### config.mk
export PLATFORM = ihp-sg13g2
export DESIGN_NAME = if_fetch_unit
export DESIGN_NICKNAME = d
export VERILOG_FILES = /design/src/rtl/if_fetch_unit_pkg.sv /design/src/rtl/if_fetch_unit_fetch_queue.sv /design/src/rtl/if_fetch_unit.sv
export SDC_FILE = /design/constraint.sdc
export NUM_CORES = 1
export LEC_CHECK = 0
export ABC_AREA = 1
export BUFFER_PORTS_ARGS = -buffer_cell sg13g2_buf_2
export CORE_MARGIN = 24
export CORE_UTILIZATION = 55
export CTS_BUF_LIST = sg13g2_buf_4 sg13g2_buf_8
export DETAILED_ROUTE_END_ITERATION = 7
export PLACE_DENSITY = 0.78
export SETUP_SLACK_MARGIN = 0.02
export SLEW_MARGIN = 5
export SYNTH_ARGS = -nofsm -noshare
export SYNTH_HDL_FRONTEND = slang
export SYNTH_SLANG_ARGS = --single-unit
### constraint.sdc
create_clock -name clk -period 7.4 [get_ports clk]
set_input_delay 0.74 -clock clk [delete_from_list [all_inputs] [get_ports clk]]
set_output_delay 0.74 -clock clk [all_outputs]
set_load 0.01 [all_outputs]
### src/rtl/if_fetch_unit_pkg.sv
// Shared types and constants for the instruction-fetch stage.
package if_pkg;

    localparam int WORD_SIZE   = 32;
    localparam int INSTR_BYTES = 4;

    // ISSUE: may request; WAIT: one request outstanding;
    // SQUASH: outstanding request is wrong-path, its data will be dropped.
    typedef enum logic [1:0] {
        ISSUE  = 2'd0,
        WAIT   = 2'd1,
        SQUASH = 2'd2
    } fetch_state_e;

    // Layout of one fetched pair at the default word size.
    typedef struct packed {
        logic [WORD_SIZE-1:0] pc;
        logic [31:0]          instr;
    } fetch_entry_t;

endpackage

### src/rtl/if_fetch_unit_fetch_queue.sv
// Two-entry {pc, instr} FIFO toward decode with flush.
// Flush beats push and pop in the same cycle. While empty the head
// shows the most recently written slot so outputs never go X.
module fetch_queue
    import if_pkg::*;
#(
    parameter int WordSize = WORD_SIZE
) (
    input  logic                clk,
    input  logic                rst,
    input  logic                flush,
    input  logic                push,
    input  logic [WordSize-1:0] push_pc,
    input  logic [31:0]         push_instr,
    input  logic                pop,
    output logic [1:0]          count,
    output logic [WordSize-1:0] head_pc,
    output logic [31:0]         head_instr
);

    logic [WordSize-1:0] pc_mem    [0:1];
    logic [31:0]         instr_mem [0:1];
    logic                rd_ptr;
    logic                wr_ptr;
    logic                do_pop;
    logic                head_sel;

    assign do_pop = pop && (count != 2'd0);

    // Storage, pointers and occupancy.
    always_ff @(posedge clk) begin
        if (rst) begin
            count  <= 2'd0;
            rd_ptr <= 1'b0;
            wr_ptr <= 1'b0;
            for (int i = 0; i < 2; i++) begin
                pc_mem[i]    <= '0;
                instr_mem[i] <= '0;
            end
        end else if (flush) begin
            count  <= 2'd0;
            rd_ptr <= wr_ptr;
        end else begin
            if (push) begin
                pc_mem[wr_ptr]    <= push_pc;
                instr_mem[wr_ptr] <= push_instr;
                wr_ptr            <= ~wr_ptr;
            end
            if (do_pop)
                rd_ptr <= ~rd_ptr;
            case ({push, do_pop})
                2'b10:   count <= count + 2'd1;
                2'b01:   count <= count - 2'd1;
                default: count <= count;
            endcase
        end
    end

    // Head select: live head when occupied, last written slot when empty.
    always_comb begin
        head_sel   = (count != 2'd0) ? rd_ptr : ~wr_ptr;
        head_pc    = pc_mem[head_sel];
        head_instr = instr_mem[head_sel];
    end

    // Issue is gated on count<2 with one request in flight, so a push
    // into a full queue without a pop must never happen.
    a_no_overflow: assert property (@(posedge clk) disable iff (rst)
        !(push && !flush && (count == 2'd2) && !do_pop));

endmodule

### src/rtl/if_fetch_unit.sv
// Instruction-fetch stage: owns fetch PC, issues one imem request at a
// time, buffers results in a 2-entry queue, and redirects on taken branch.
module if_fetch_unit
    import if_pkg::*;
#(
    parameter int                   WordSize    = WORD_SIZE,
    parameter logic [WordSize-1:0]  ResetVector = '0,
    parameter int                   InstrBytes  = INSTR_BYTES
) (
    input  logic                clk,
    input  logic                rst,
    input  logic                redirect,
    input  logic [WordSize-1:0] redirect_addr,
    output logic                imem_req,
    output logic [WordSize-1:0] imem_addr,
    input  logic                imem_gnt,
    input  logic                imem_rvalid,
    input  logic [31:0]         imem_rdata,
    output logic                if_valid,
    output logic [WordSize-1:0] if_pc,
    output logic [WordSize-1:0] if_npc,
    output logic [31:0]         if_instr,
    input  logic                id_ready
);

    localparam logic [WordSize-1:0] PcStep = WordSize'(InstrBytes);

    fetch_state_e        state;
    fetch_state_e        state_next;
    logic [WordSize-1:0] fetch_pc;
    logic [WordSize-1:0] req_pc;
    logic                handshake;
    logic                push;
    logic [1:0]          q_count;
    logic [WordSize-1:0] head_pc;
    logic [31:0]         head_instr;
    logic                unused_addr_lsbs;

    // Branch targets are word aligned; the low bits carry no information.
    assign unused_addr_lsbs = ^redirect_addr[1:0];

    assign imem_addr = fetch_pc;
    assign handshake = imem_req && imem_gnt;

    // Next state, request and push decode.
    always_comb begin
        state_next = state;
        imem_req   = 1'b0;
        push       = 1'b0;
        case (state)
            ISSUE: begin
                imem_req = !rst && (q_count != 2'd2) && !redirect;
                if (imem_req && imem_gnt)
                    state_next = WAIT;
            end
            WAIT: begin
                if (imem_rvalid) begin
                    push       = !redirect;
                    state_next = ISSUE;
                end else if (redirect) begin
                    state_next = SQUASH;
                end
            end
            SQUASH: begin
                if (imem_rvalid)
                    state_next = ISSUE;
            end
            default: state_next = ISSUE;
        endcase
    end

    // State register.
    always_ff @(posedge clk) begin
        if (rst)
            state <= ISSUE;
        else
            state <= state_next;
    end

    // Fetch PC: redirect wins; otherwise advance on an accepted request.
    always_ff @(posedge clk) begin
        if (rst) begin
            fetch_pc <= ResetVector;
            req_pc   <= '0;
        end else if (redirect) begin
            fetch_pc <= {redirect_addr[WordSize-1:2], 2'b00};
        end else if (handshake) begin
            req_pc   <= fetch_pc;
            fetch_pc <= fetch_pc + PcStep;
        end
    end

    fetch_queue #(.WordSize(WordSize)) u_queue (
        .clk        (clk),
        .rst        (rst),
        .flush      (redirect),
        .push       (push),
        .push_pc    (req_pc),
        .push_instr (imem_rdata),
        .pop        (id_ready),
        .count      (q_count),
        .head_pc    (head_pc),
        .head_instr (head_instr)
    );

    assign if_valid = (q_count != 2'd0);
    assign if_pc    = head_pc;
    assign if_npc   = head_pc + PcStep;
    assign if_instr = head_instr;

endmodule
== Yosys cells after proc, flatten, opt, wreduce, memory -nomap -nowiden ==
Memory sizes are Yosys's and may differ from the RTL's.
Cells that the tools add are included.

* Add/sub/neg operators: 4
* Eq/ne operators: 8
* Multiplexer cells: 26
* Bitwise gates (word level): 3
* Reductions and logical operators: 18

{| class="wikitable"
|+ Operators by type and width
! cell !! number
|-
| $mux W32 || 4
|-
| $add A32 B3 Y32 const B || 2
|-
| $reduce_or A32 Y1 || 2
|-
| $mux W1 || 16
|-
| $mux W2 || 4
|-
| $reduce_bool A2 Y1 || 4
|-
| $ne A2 B2 Y1 const B || 3
|-
| $pmux W2 S3 || 1
|-
| $logic_and A1 B1 Y1 || 5
|-
| $eq A2 B1 Y1 const B || 2
|-
| $eq A2 B2 Y1 const B || 2
|-
| $pmux W2 S2 || 1
|-
| $reduce_and A2 Y1 || 2
|-
| $ne A3 B3 Y1 const B || 1
|-
| $not A1 Y1 || 3
|-
| $reduce_and A3 Y1 || 1
|-
| $add A2 B1 Y2 const B || 1
|-
| $logic_not A1 Y1 || 2
|-
| $logic_not A2 Y1 || 1
|-
| $reduce_or A2 Y1 || 1
|-
| $sub A2 B1 Y2 const B || 1
|}

* Bits in registers: 70
* Bits in writable memories: 128
* Output and inout port bits: 130
* Word-level logic and storage cells: 68
* Memories: 2

{| class="wikitable"
|+ Memory list
! memory !! depth !! bits a word !! rd ports !! clocked after memory_dff !! write ports !! line !! source
|-
| u_queue.instr_mem || 2 || 32 || 1 || 0 || 2 || if_fetch_unit_fetch_queue.sv:22 || <nowiki>logic [31:0] instr_mem [0:1];</nowiki>
|-
| u_queue.pc_mem || 2 || 32 || 1 || 0 || 2 || if_fetch_unit_fetch_queue.sv:21 || <nowiki>logic [WordSize-1:0] pc_mem [0:1];</nowiki>
|}

== Longest topological paths before layout ==
Gate-level depths: netlist (run 1).

* Depth after elaboration: 9
* Depth in mapped cells: 20

== Cells and area by module ==
From an unflattened synthesis (run 1), not the netlist that was laid out.

* Cells, all modules: 1,140
* Area, all modules: 17,651.5 sq um

{| class="wikitable"
|+ Modules (own cells, without submodules)
! module !! times used !! cells each !! area an instance (sq um)
|-
| fetch_queue || 1 || 723 || 11,318.2
|-
| if_fetch_unit || 1 || 417 || 6,333.3
|}

== Worst setup path after synthesis (run 1) ==
OpenSTA, ideal clock, no wires.

* Path type: register -> output
* Start: register u_queue.count[0]
* End: output port if_npc[31]
* Arrival time: 2.818 ns
* Slack: 3.842 ns
* Cell stages (with the launch flop): 20
* Path through: dfrbpq_1 -> inv_4 -> nand2_2 -> nand2_2 -> nand2_2 -> buf_8 -> o21ai_1 -> nand4_1 -> nor3_2 -> nand4_1 -> nor3_2 -> nand4_1 -> nor3_2 -> nand4_1 -> nor3_2 -> nand4_1 -> nor2_2 -> nand2_1 -> nand2_1 -> nand2_1

* Cells in the longest elaborated chain, start to end: 4

{| class="wikitable"
|+ Ends and longest elaborated chain
! element !! line !! source
|-
| start, declared || if_fetch_unit_fetch_queue.sv:16 || <nowiki>output logic [1:0] count,</nowiki>
|-
| start signal, assigned || if_fetch_unit_fetch_queue.sv:52 || <nowiki>2'b10: count <= count + 2'd1;</nowiki>
|-
| start signal, assigned || if_fetch_unit_fetch_queue.sv:53 || <nowiki>2'b01: count <= count - 2'd1;</nowiki>
|-
| start signal, assigned || if_fetch_unit_fetch_queue.sv:54 || <nowiki>default: count <= count;</nowiki>
|-
| $reduce_bool A2 Y1 || -- ||
|-
| net if_valid || if_fetch_unit.sv:19 || <nowiki>output logic if_valid,</nowiki>
|-
| $mux W1 || if_fetch_unit_fetch_queue.sv:61 || <nowiki>head_sel = (count != 2'd0) ? rd_ptr : ~wr_ptr;</nowiki>
|-
| $mem_v2 Z2 W32 || -- ||
|-
| net if_pc[5] || if_fetch_unit.sv:20 || <nowiki>output logic [WordSize-1:0] if_pc,</nowiki>
|-
| $add A32 B3 Y32 || if_fetch_unit.sv:108 || <nowiki>assign if_npc = head_pc + PcStep;</nowiki>
|-
| end, declared || if_fetch_unit.sv:21 || <nowiki>output logic [WordSize-1:0] if_npc,</nowiki>
|}

The timed path passes the listed nets, and every way through them passes these cells.

== Final worst setup path (run 1) ==
* Start: register u_queue.count[0]
* End: output port if_npc[31]

* Cells in the longest elaborated chain, start to end: 4

{| class="wikitable"
|+ Ends and longest elaborated chain
! element !! line
|-
| $reduce_bool A2 Y1 || if_fetch_unit_fetch_queue.sv:61
|-
| $mux W1 || if_fetch_unit_fetch_queue.sv:61
|-
| $mem_v2 Z2 W32 || --
|-
| $add A32 B3 Y32 || if_fetch_unit.sv:108
|}

Every way passes these cells.

==> impl_metrics.py, run 1 <==
metrics = {
    "sta": {
        "finalSetupTns_ns": 0,
        "tightest_slew_ns": 0.378,
        "setup_violations": 0,
        "slew_violations": 0,
        "rsz0062_at_grt": "no",
        "max_freq_mhz": 214,
        "timing.final.crit_share_pct": 63.2,
        "drv_fanout": 1,
        "period_needed_ns": 4.68,
        "finalHoldViolCount": 0,
        "max_slew_margin_pct": 84.9,
        "finalClockSkew_ns": 0.00614,
    },
    "setup_path": {
        "r2r-start": "imem_addr[3]",
        "crit_top_cell": "nand4_1",
        "path_buf_inv": 2,
        "slowest_stage": "nand4_1",
        "crit_arrival_ns": 3.94,
        "r2r_cells": 20,
        "end_kind": "output pin",
        "worst-setup-path-type": "reg -> out",
        "r2r_end": "imem_addr[31]",
        "cp-start-kind": "flip-flop",
        "slowest_delay_ns": 0.32,
        "worstPathRequired_ns": 6.66,
        "cp_top_family": "simple AND/OR/NAND/NOR gates",
        "path_cells": "nor2_1 > nand2b_1 > nand2_2 > buf_1 > nand2_1 > o21ai_1 > nand4_1 > nor3_2 > nand4_1 > nor3_2 > nand4_1 > nor3_2 > nand4_1 > nor3_2 > nand4_1 > nor2_2 > nand2_1 > nand2_1 > nand2_1 > buf_2",
        "cp_max_fo": 6,
        "rrSetupSlack_ns": 4.11,
    },
    "power_and_ir_drop": {
        "switching_share_pct": 15.8,
        "clockPowerShare_pct": 33.6,
        "p_switching_mw": 0.364,
        "worst_ir_drop_vdd_v": 0.00201,
        "power.share.sequential_pct": 62.0,
        "leakagePower_nw": 641,
        "p_per_area_nw_per_um2": 108,
        "p_int_mw": 1.94,
        "combPwrFrac_pct": 4.4,
    },
    "logic_synthesis": {
        "synth-simple-area-share_pct": 16.3,
        "ys_seq_area_share_pct": 55.0,
        "synth_xor_xnor_area_share_pct": 1.89,
        "synth_top_area_cell": "dfrbpq_1",
        "synthFlopType": "dfrbpq_1",
        "syn_area_um2": 16900,
        "synth_top_cell_area_share_pct": 55.0,
        "synth_area_per_cell_um2": 14.9,
        "yosysWarnings": 1,
        "synth_comb_area_leader": "compound AO/OA/AOI/OAI gates",
        "ys_seq_elements": 190,
        "synth_cell_type_count": 27,
        "synthTopCellsByArea": "dfrbpq_1, o21ai_1, nand2_1",
        "synthCells": 1135,
        "synth_compound_area_share_pct": 17.6,
        "synthMuxAreaShare_pct": 0.107,
    },
    "place": {
        "placed_cell_area_um2": 20200,
        "dp_hpwl_um": 28100,
        "gp_congestion": 0.551,
        "port_buffers": 191,
    },
    "floorplanning": {
        "die_area_um2": 49900,
        "die_h_um": 223,
        "coreArea_um2": 29800,
        "tapCellCount": 0,
        "ios": 200,
        "initial_core_util_pct": 56.8,
        "fp-row-count": 45,
        "die_w_um": 223,
    },
    "final_layout": {
        "antenna_cells": 0,
        "syn_to_final_growth_pct": 25.9,
        "final_nets": 1655,
        "drive_gt1_share_pct": 16.2,
        "fillers": 1450,
        "final_cell_area_um2": 21300,
    },
    "global_route": {
        "grt_overflow": 0,
        "antenna_found_initial": 0,
        "grt_pass1_vias": 8612,
        "grt_pass1_wl_um": 55000,
        "track_usage_pct": 9.17,
        "grt_max_degree": 17,
    },
    "hold_path": {
        "hold_end": "u_queue.instr_mem[1][4]",
        "hold_path_depth": 2,
        "min_from": "u_queue.instr_mem[1][4]",
        "hold_class": "reg -> reg",
    },
    "status": {
        "violations": "fanout limit",
        "status": "complete, but fails checks",
    },
    "detailed_routing": {
        "wl_per_cell_um": 22.0,
        "first_iter_violations": 344,
        "num_vias": 8301,
        "first_pass_iters": 5,
        "via_per_inst": 5.24,
        "detail_route.wirelength_um": 34900,
        "drc": 0,
        "ant_nets": 0,
    },
    "run": {
        "drv_cap": 0,
    },
    "cts": {
        "cts_resized": 0,
        "cts.htree.levels": 5,
        "cts.clk_slew.worst_paths_ns": 0.03,
        "cts_buffer_depth": 3,
        "cts_sinks": 190,
        "clk_latency_ns": 0.30,
        "cts_tree": "done",
        "cts_setup_buffers": 0,
        "cts_root_buffer": "buf_8",
        "cts_hold_buf": 0,
        "cts_buffers": 49,
    },
}
## state kept, by name, indices dropped and copies added (netlist names)
register / cells
imem_addr: 30
u_queue.rd_ptr: 1
req_pc: 30
state: 2
u_queue.pc_mem: 60
u_queue.wr_ptr: 1
u_queue.instr_mem: 64
u_queue.count: 2
## cell usage in the layout (no fill, tap or decap), types with 14 or more instances in the layout
master    count
inv_1       184
tiehi       190
a21oi_1      67
buf_1        84
dfrbpq_1    190
nand3_1      31
nand2_1     227
xnor2_1      14
buf_8        49
buf_2       191
a22oi_1      26
nor2_1       24
o21ai_1     229
## cell usage after synthesis (5+ instances only)
master	instances
o21ai_1	229
nand2_1	227
dfrbpq_1	190
inv_1	182
buf_1	69
a21oi_1	67
nand3_1	31
a22oi_1	26
nor2_1	24
xnor2_1	14
nor2b_1	12
nand2b_1	11
nand4_1	10
xor2_1	8
nor3_2	7
nand2_2	5
nor3_1	5
## worst min-delay path: cells and delay by family (launching register included)
kind	cells	cell delay, ns
DFF	1	0.17
and+or+nand+nor	1	0.04
AOI/OAI and AO/OA	1	0.04
## layer usage
layer / wire length [µm] / vias to the layer above / GRT usage (%) / share of wire [%]
Metal1: - / 4512 / - / -
Metal5: 4 / - / 0 / 0.011
Metal3: 16100 / 124 / 15.3 / 46
Metal4: 644 / 2 / 0.0430 / 1.8
Metal2: 18200 / 3663 / 22.1 / 52
## metrics by stage
| stage | instances | power (mW) | setup slack, ns | utilization [%] | hold WS [ns] |
|---|---|---|---|---|---|
| 6_report | 1585 | 2.30 | 2.72 | 71.6 | 0.286 |
| 5_1_grt | 1585 | 2.36 | 2.17 | 71.6 | 0.301 |
| 4_1_cts | 1585 | 2.31 | 2.62 | 71.6 | 0.288 |
| 3_5_place_dp | 1534 | 1.54 | 2.97 | 67.6 | 0.281 |
| 3_3_place_gp | 1534 | 1.54 | 3.15 | 67.6 | 0.271 |
| 2_1_floorplan | 1329 | 1.49 | 3.84 | - | 0.268 |
## power by group through the flow
| stage | clock [mW] | combinational, mW | sequential (mW) |
|---|---|---|---|
| after detailed placement | 0 | 0.0995 | 1.44 |
| after global routing | 0.822 | 0.115 | 1.43 |
| after CTS | 0.780 | 0.100 | 1.43 |
| after floorplan | 0 | 0.0570 | 1.44 |
| after global placement | 0 | 0.0972 | 1.44 |
| final | 0.772 | 0.102 | 1.43 |
## logic make-up (layout without fill, tap and decap cells)
family / after synthesis / count (layout)
AND/OR/NAND/NOR: 343 / 343
AO/OA/AOI/OAI: 323 / 323
other: 2 / 196
multiplexers: 1 / 1
XOR/XNOR: 22 / 22
flip-flops: 190 / 190
buffers and inverters: 254 / 510
## layout make-up
cell class                 count  area (µm²)  area share [%]
clock inverter                 2        10.9          0.0510
clock buffer                  49        1160            5.42
timing repair buffer         275        2340            11.0
multi-input combinational    689        6070            28.5
sequential                   190        9310            43.6
inverter                     184        1010            4.75
tie                          196        1420            6.67
## worst max-delay path by stage
stage	start	endpoint	slack, ns	cells past startpoint
2_1_floorplan	u_queue.count[0]	if_npc[31]	3.84	19
3_3_place_gp	u_queue.count[0]	if_npc[31]	3.15	20
3_5_place_dp	u_queue.count[0]	if_npc[31]	2.97	20
4_1_cts	u_queue.count[0]	if_npc[31]	2.62	20
5_1_grt	u_queue.count[0]	if_npc[31]	2.17	19
6_report	u_queue.count[0]	if_npc[31]	2.72	20
Power figures use the tool's default switching activity.
==> inputs of run 2 (changes only) <==
Settings changed: ABC_AREA 1 to 0.
Clock period 7.4 ns to 4.6 ns, I/O delays scaled along.
==> run 2 against run 1 <==
  * The run still ends with fanout limit unresolved
  * Routed wire length increased by 13%
  * Critical path depth decreased by 13
  * Non-clock buffer count rose by 15
  * Design area grew 4.7%
  * Sequential cell count did not move
  * Global-route usage up 0.72 points
  * Register-to-register slack got worse by 1.7 ns
  * Power rose by 60%
  * Largest cell class unchanged
==> impl_metrics.py, run 2 <==
metrics = {
    "floorplanning": {
        "coreArea_um2": 32100,
        "fp-row-count": 47,
        "die_h_um": 229,
        "tapCellCount": 0,
        "ios": 200,
        "initial_core_util_pct": 56.2,
        "die_w_um": 229,
        "die_area_um2": 52500,
    },
    "logic_synthesis": {
        "synth_top_cell_area_share_pct": 51.6,
        "yosysWarnings": 1,
        "synthCells": 1113,
        "ys_seq_elements": 190,
        "ys_seq_area_share_pct": 51.6,
        "syn_area_um2": 18100,
        "synth.most_common_cell": "dfrbpq_1",
        "synth_cell_type_count": 31,
        "synth_top_area_cell": "dfrbpq_1",
        "synthFlopType": "dfrbpq_1",
        "synth_area_per_cell_um2": 16.2,
        "synth_common_cells": "dfrbpq_1, nand2_1, o21ai_1",
        "synthTopCellsByArea": "dfrbpq_1, mux2_1, nand2_1",
    },
    "place": {
        "port_buffers": 191,
        "dp_hpwl_um": 31300,
        "gp_congestion": 0.542,
    },
    "status": {
        "violations": "fanout limit",
        "status": "complete, but fails checks",
    },
    "setup_path": {
        "cp-start-kind": "flip-flop",
        "crit_arrival_ns": 2.48,
        "end_kind": "output pin",
        "cp_max_fo": 6,
        "path_cells": "nand4_1 > nor3_1 > nand4_1 > a22oi_1 > nand3_1 > xnor2_1 > buf_2",
        "worstPathRequired_ns": 4.14,
        "slowest_delay_ns": 0.43,
        "worst-setup-path-type": "reg -> out",
        "slowest_stage": "nand4_1",
        "cp_top_family": "simple AND/OR/NAND/NOR gates",
        "crit_top_cell": "nand4_1",
        "path_buf_inv": 1,
    },
    "power_and_ir_drop": {
        "p_per_area_nw_per_um2": 164,
        "leakagePower_nw": 735,
        "worst_ir_drop_vdd_v": 0.00208,
    },
    "cts": {
        "cts.clk_slew.worst_paths_ns": 0.03,
        "clk_latency_ns": 0.31,
        "cts_buffers": 49,
        "cts.htree.levels": 5,
        "cts_root_buffer": "buf_8",
        "cts_hold_buf": 0,
        "cts_sinks": 190,
        "cts_setup_buffers": 0,
        "cts_resized": 0,
        "cts_tree": "done",
        "cts_buffer_depth": 3,
    },
    "final_layout": {
        "layout_commonest_cell": "buf_2",
        "antenna_cells": 0,
        "top_register": "u_queue.instr_mem",
        "syn_to_final_growth_pct": 23.7,
        "layout_common_cells": "buf_2, dfrbpq_1, tiehi",
        "reg_top3": "u_queue.instr_mem: 64 flops, u_queue.pc_mem: 60 flops",
        "largest_register_ffs": 64,
        "drive_gt1_share_pct": 15.6,
        "final_nets": 1622,
    },
    "sta": {
        "setup_violations": 0,
        "timing.hold.ws_ns": 0.290,
        "period_needed_ns": 2.94,
        "finalHoldViolCount": 0,
        "timing.final.crit_share_pct": 64.0,
        "max_freq_mhz": 340,
        "rsz0062_at_grt": "no",
        "finalClockSkew_ns": 0.00647,
        "finalSetupTns_ns": 0,
        "slew_violations": 0,
        "drv_fanout": 1,
        "tightest_slew_ns": 0.440,
        "max_slew_margin_pct": 82.5,
    },
    "global_route": {
        "track_usage_pct": 9.89,
        "grt_max_degree": 17,
        "antenna_found_initial": 0,
        "grt_pass1_vias": 8983,
        "grt_overflow": 0,
        "grt_pass1_wl_um": 60700,
    },
    "detailed_routing": {
        "num_vias": 8637,
        "first_pass_iters": 4,
        "first_iter_violations": 371,
        "via_per_inst": 5.57,
        "wl_per_cell_um": 25.4,
        "drc": 0,
        "detail_route.wirelength_um": 39400,
        "ant_nets": 0,
    },
    "run": {
        "drv_cap": 0,
    },
    "hold_path": {
        "hold_class": "in -> reg",
    },
}
-- run 2: cell count changes in the layout (fill, tap and decap cells not counted), sizes merged, moves of 15 or more --
cell | previous run | this run
o21ai | 229 | 87
inv | 186 | 82
nand2 | 232 | 158
mux2 | 1 | 69
nand2b | 11 | 73
a22oi | 26 | 79
nor2 | 26 | 42
buf | 324 | 339
-- run 2: layer usage --
layer | share of wire (%) | routed length (µm) | track usage (%)
Metal2 | 52 | 20400 | 23.9
Metal5 | 0 | 0 | 0
Metal4 | 2.5 | 969 | 0.227
Metal3 | 46 | 18100 | 16.2
-- run 2: cell type report --
| type | instances | area [µm²] |
|---|---|---|
| repair buffers | 290 | 2450 |
| fillers | 1550 | 9820 |
| clock buffers | 49 | 1160 |
| inverters | 80 | 435 |
| flip-flops and latches | 190 | 9310 |
| clock inverters | 2 | 10.9 |
| multi-input cells | 745 | 7550 |
| tie cells | 196 | 1420 |
-- run 2: final timing paths --
check                  startpoint                     to  slack, ns  depth (start not counted)
min reg2reg            req_pc[28]  u_queue.pc_mem[1][28]       0.30                          2
max reg2reg              state[0]  u_queue.pc_mem[0][19]       2.40                          9
min                   imem_rvalid               state[1]       0.29                          2
max          u_queue.pc_mem[0][4]             if_npc[31]       1.66                          7
-- run 2: logic make-up (layout without fill, tap and decap cells) --
| family | after synthesis | count (layout) | share of synthesized area, % |
|---|---|---|---|
| xor gates and xnor gates | 35 | 35 | 2.81 |
| buffers and inverters | 176 | 421 | 6.57 |
| and+or+nand+nor | 397 | 397 | 18.6 |
| other | 2 | 196 | 0.0804 |
| AOI/OAI and AO/OA | 244 | 244 | 13.4 |
| muxes | 69 | 69 | 6.93 |
| DFF | 190 | 190 | 51.6 |
-- run 2: power breakdown --
group | total, mW | internal (mW) | switching [mW]
clock | 1.24 | 0.781 | 0.461
sequential | 2.28 | 2.26 | 0.0198
combinational | 0.143 | 0.0583 | 0.0846
-- run 2: stage by stage --
stage	instances	power [mW]	utilization, %	area [µm²]	worst slack, ns
after global placement	1501	2.44	65.8	21200	2.09
after floorplan	1307	2.38	-	19500	2.85
after CTS	1552	3.68	69.5	22300	1.65
after global routing	1552	3.77	69.5	22300	1.47
final	1552	3.67	69.5	22300	1.66
after detailed placement	1501	2.44	65.8	21200	2.01
==> inputs of run 3 (changes only) <==
Clock period 4.6 ns to 2.8 ns, I/O delays scaled along.
==> run 3 against run 2 <==
  * The flow still finishes with violations (fanout limit)
  * Combinational power is 65% higher
  * Cell count is 0.77% higher
  * Core utilization is 0.28 points higher
  * Sequential cell count stayed put
  * Clock power is 65% higher
==> impl_metrics.py, run 3 (synthesized netlist as in run 2, its figures left out) <==
metrics = {
    "final_layout": {
        "syn_to_final_growth_pct": 24.2,
        "layout_common_cells": "buf_2, dfrbpq_1, tiehi",
        "fillers": 1565,
        "fin_cells": 1564,
        "antenna_cells": 0,
        "drive_gt1_share_pct": 15.6,
        "reg_top3": "u_queue.instr_mem: 64 flops, u_queue.pc_mem: 60 flops",
        "layout_commonest_cell": "buf_2",
        "largest_register_ffs": 64,
        "utilization_pct": 69.8,
        "final_cell_area_um2": 22400,
        "final_nets": 1634,
        "top_register": "u_queue.instr_mem",
    },
    "sta": {
        "max_slew_margin_pct": 86.8,
        "slew_violations": 0,
        "finalSetupTns_ns": 0,
        "rsz0062_at_grt": "no",
        "timing.final.crit_share_pct": 90.2,
        "setup_violations": 0,
        "timing.hold.ws_ns": 0.117,
        "tightest_slew_ns": 0.331,
        "period_needed_ns": 2.53,
        "drv_fanout": 1,
        "finalClockSkew_ns": 0.00837,
        "setup_ws_ns": 0.275,
        "finalHoldViolCount": 0,
        "max_freq_mhz": 396,
    },
    "setup_path": {
        "rrSetupSlack_ns": 0.99,
        "worst-setup-path-type": "reg -> out",
        "critPathCapture": "if_npc[31]",
        "crit_arrival_ns": 2.25,
        "slowest_stage": "a22oi_1",
        "cp-startpoint": "u_queue.pc_mem[0][5]",
        "r2r_end": "u_queue.instr_mem[1][5]",
        "end_kind": "output pin",
        "slowest_delay_ns": 0.34,
        "crit_top_cell": "nand4_1",
        "r2r_cells": 8,
        "cp-start-kind": "flip-flop",
        "cp_max_fo": 6,
        "path_cells": "nand4_1 > nor3_1 > nand4_1 > a22oi_1 > nand3_1 > xnor2_1 > buf_2",
        "worstPathRequired_ns": 2.52,
        "r2r-start": "state[0]",
    },
    "place": {
        "gp_congestion": 0.550,
        "port_buffers": 191,
        "dp_hpwl_um": 31100,
        "placed_cell_area_um2": 21300,
        "dp_worst_setup_slack_ns": 0.629,
        "placed_cells": 1513,
    },
    "cts": {
        "cts_buffer_depth": 3,
        "cts_resized": 0,
        "cts_tree": "done",
        "cts_setup_buffers": 0,
        "cts_root_buffer": "buf_8",
        "cts_hold_buf": 0,
        "cts.clk_slew.worst_paths_ns": 0.03,
        "cts.htree.levels": 5,
        "cts_sinks": 190,
        "cts_buffers": 49,
        "clk_latency_ns": 0.31,
    },
    "global_route": {
        "grt_overflow": 0,
        "antenna_found_initial": 0,
        "grt_max_degree": 17,
        "grt_pass1_wl_um": 60800,
        "track_usage_pct": 9.90,
        "grt_pass1_vias": 9266,
    },
    "power_and_ir_drop": {
        "worst_ir_drop_vdd_v": 0.00545,
        "leakagePower_nw": 730,
        "p_per_area_nw_per_um2": 269,
        "power.total_mw": 6.04,
    },
    "status": {
        "status": "complete, but fails checks",
        "violations": "fanout limit",
    },
    "hold_path": {
        "hold_class": "in -> reg",
    },
    "run": {
        "drv_cap": 0,
    },
    "floorplanning": {
        "die_w_um": 229,
        "coreArea_um2": 32100,
        "die_area_um2": 52500,
        "fp-row-count": 47,
        "ios": 200,
        "initial_core_util_pct": 56.2,
        "die_h_um": 229,
        "tapCellCount": 0,
    },
    "detailed_routing": {
        "wl_per_cell_um": 25.0,
        "dr_wl_metal3_um": 18100,
        "wl_metal4_um": 956,
        "wl_metal2_um": 20000,
        "num_vias": 8766,
        "first_iter_violations": 487,
        "drc": 0,
        "first_pass_iters": 4,
        "via_per_inst": 5.60,
        "ant_nets": 0,
        "detail_route.wirelength_um": 39100,
    },
}
-- run 3: changes by cell type in the layout (fill, tap and decap cells not counted) --
cell   delta
buf_1    +10
buf_2     +2
-- run 3: cell type report --
class                   count  area, µm²  share of cell area (%)
multi-input cells         745       7550                    33.7
tie cells                 196       1420                    6.34
clock buffers              49       1160                    5.15
flip-flops and latches    190       9310                    41.5
repair buffers            302       2540                    11.3
inverters                  80        435                    1.94
clock inverters             2       10.9                  0.0485
-- run 3: routing by layer --
metal	GRT usage, %	vias up	share of wire, %
Metal5	0	-	0
Metal4	0	0	2.4
Metal3	16.5	180	46
Metal2	23.9	3969	51
Metal1	-	4617	-
-- run 3: power by group --
group	switching, mW	internal (mW)	total [mW]
Sequential	0.0321	3.72	3.75
Combinational	0.138	0.0969	0.236
Clock	0.765	1.28	2.05
-- run 3: worst min-delay path by stage --
stage / slack, ns / start / to / cells past startpoint
global route: 0.09 / imem_rvalid / state[1] / 2
floorplan: 0.27 / state[1] / state[0] / 1
detailed placement: 0.29 / req_pc[29] / u_queue.pc_mem[1][29] / 2
global placement: 0.28 / req_pc[27] / u_queue.pc_mem[1][27] / 2
CTS: 0.09 / imem_rvalid / state[1] / 2
finish: 0.12 / imem_rvalid / state[1] / 2
-- run 3: critical path, delay by kind of cell (launching register included) --
family | cells | cell delay [ns]
buffers and inverters | 1 | 0.10
AOI/OAI and AO/OA | 1 | 0.34
xor gates and xnor gates | 1 | 0.15
DFF | 1 | 0.25
and+or+nand+nor | 4 | 1.10
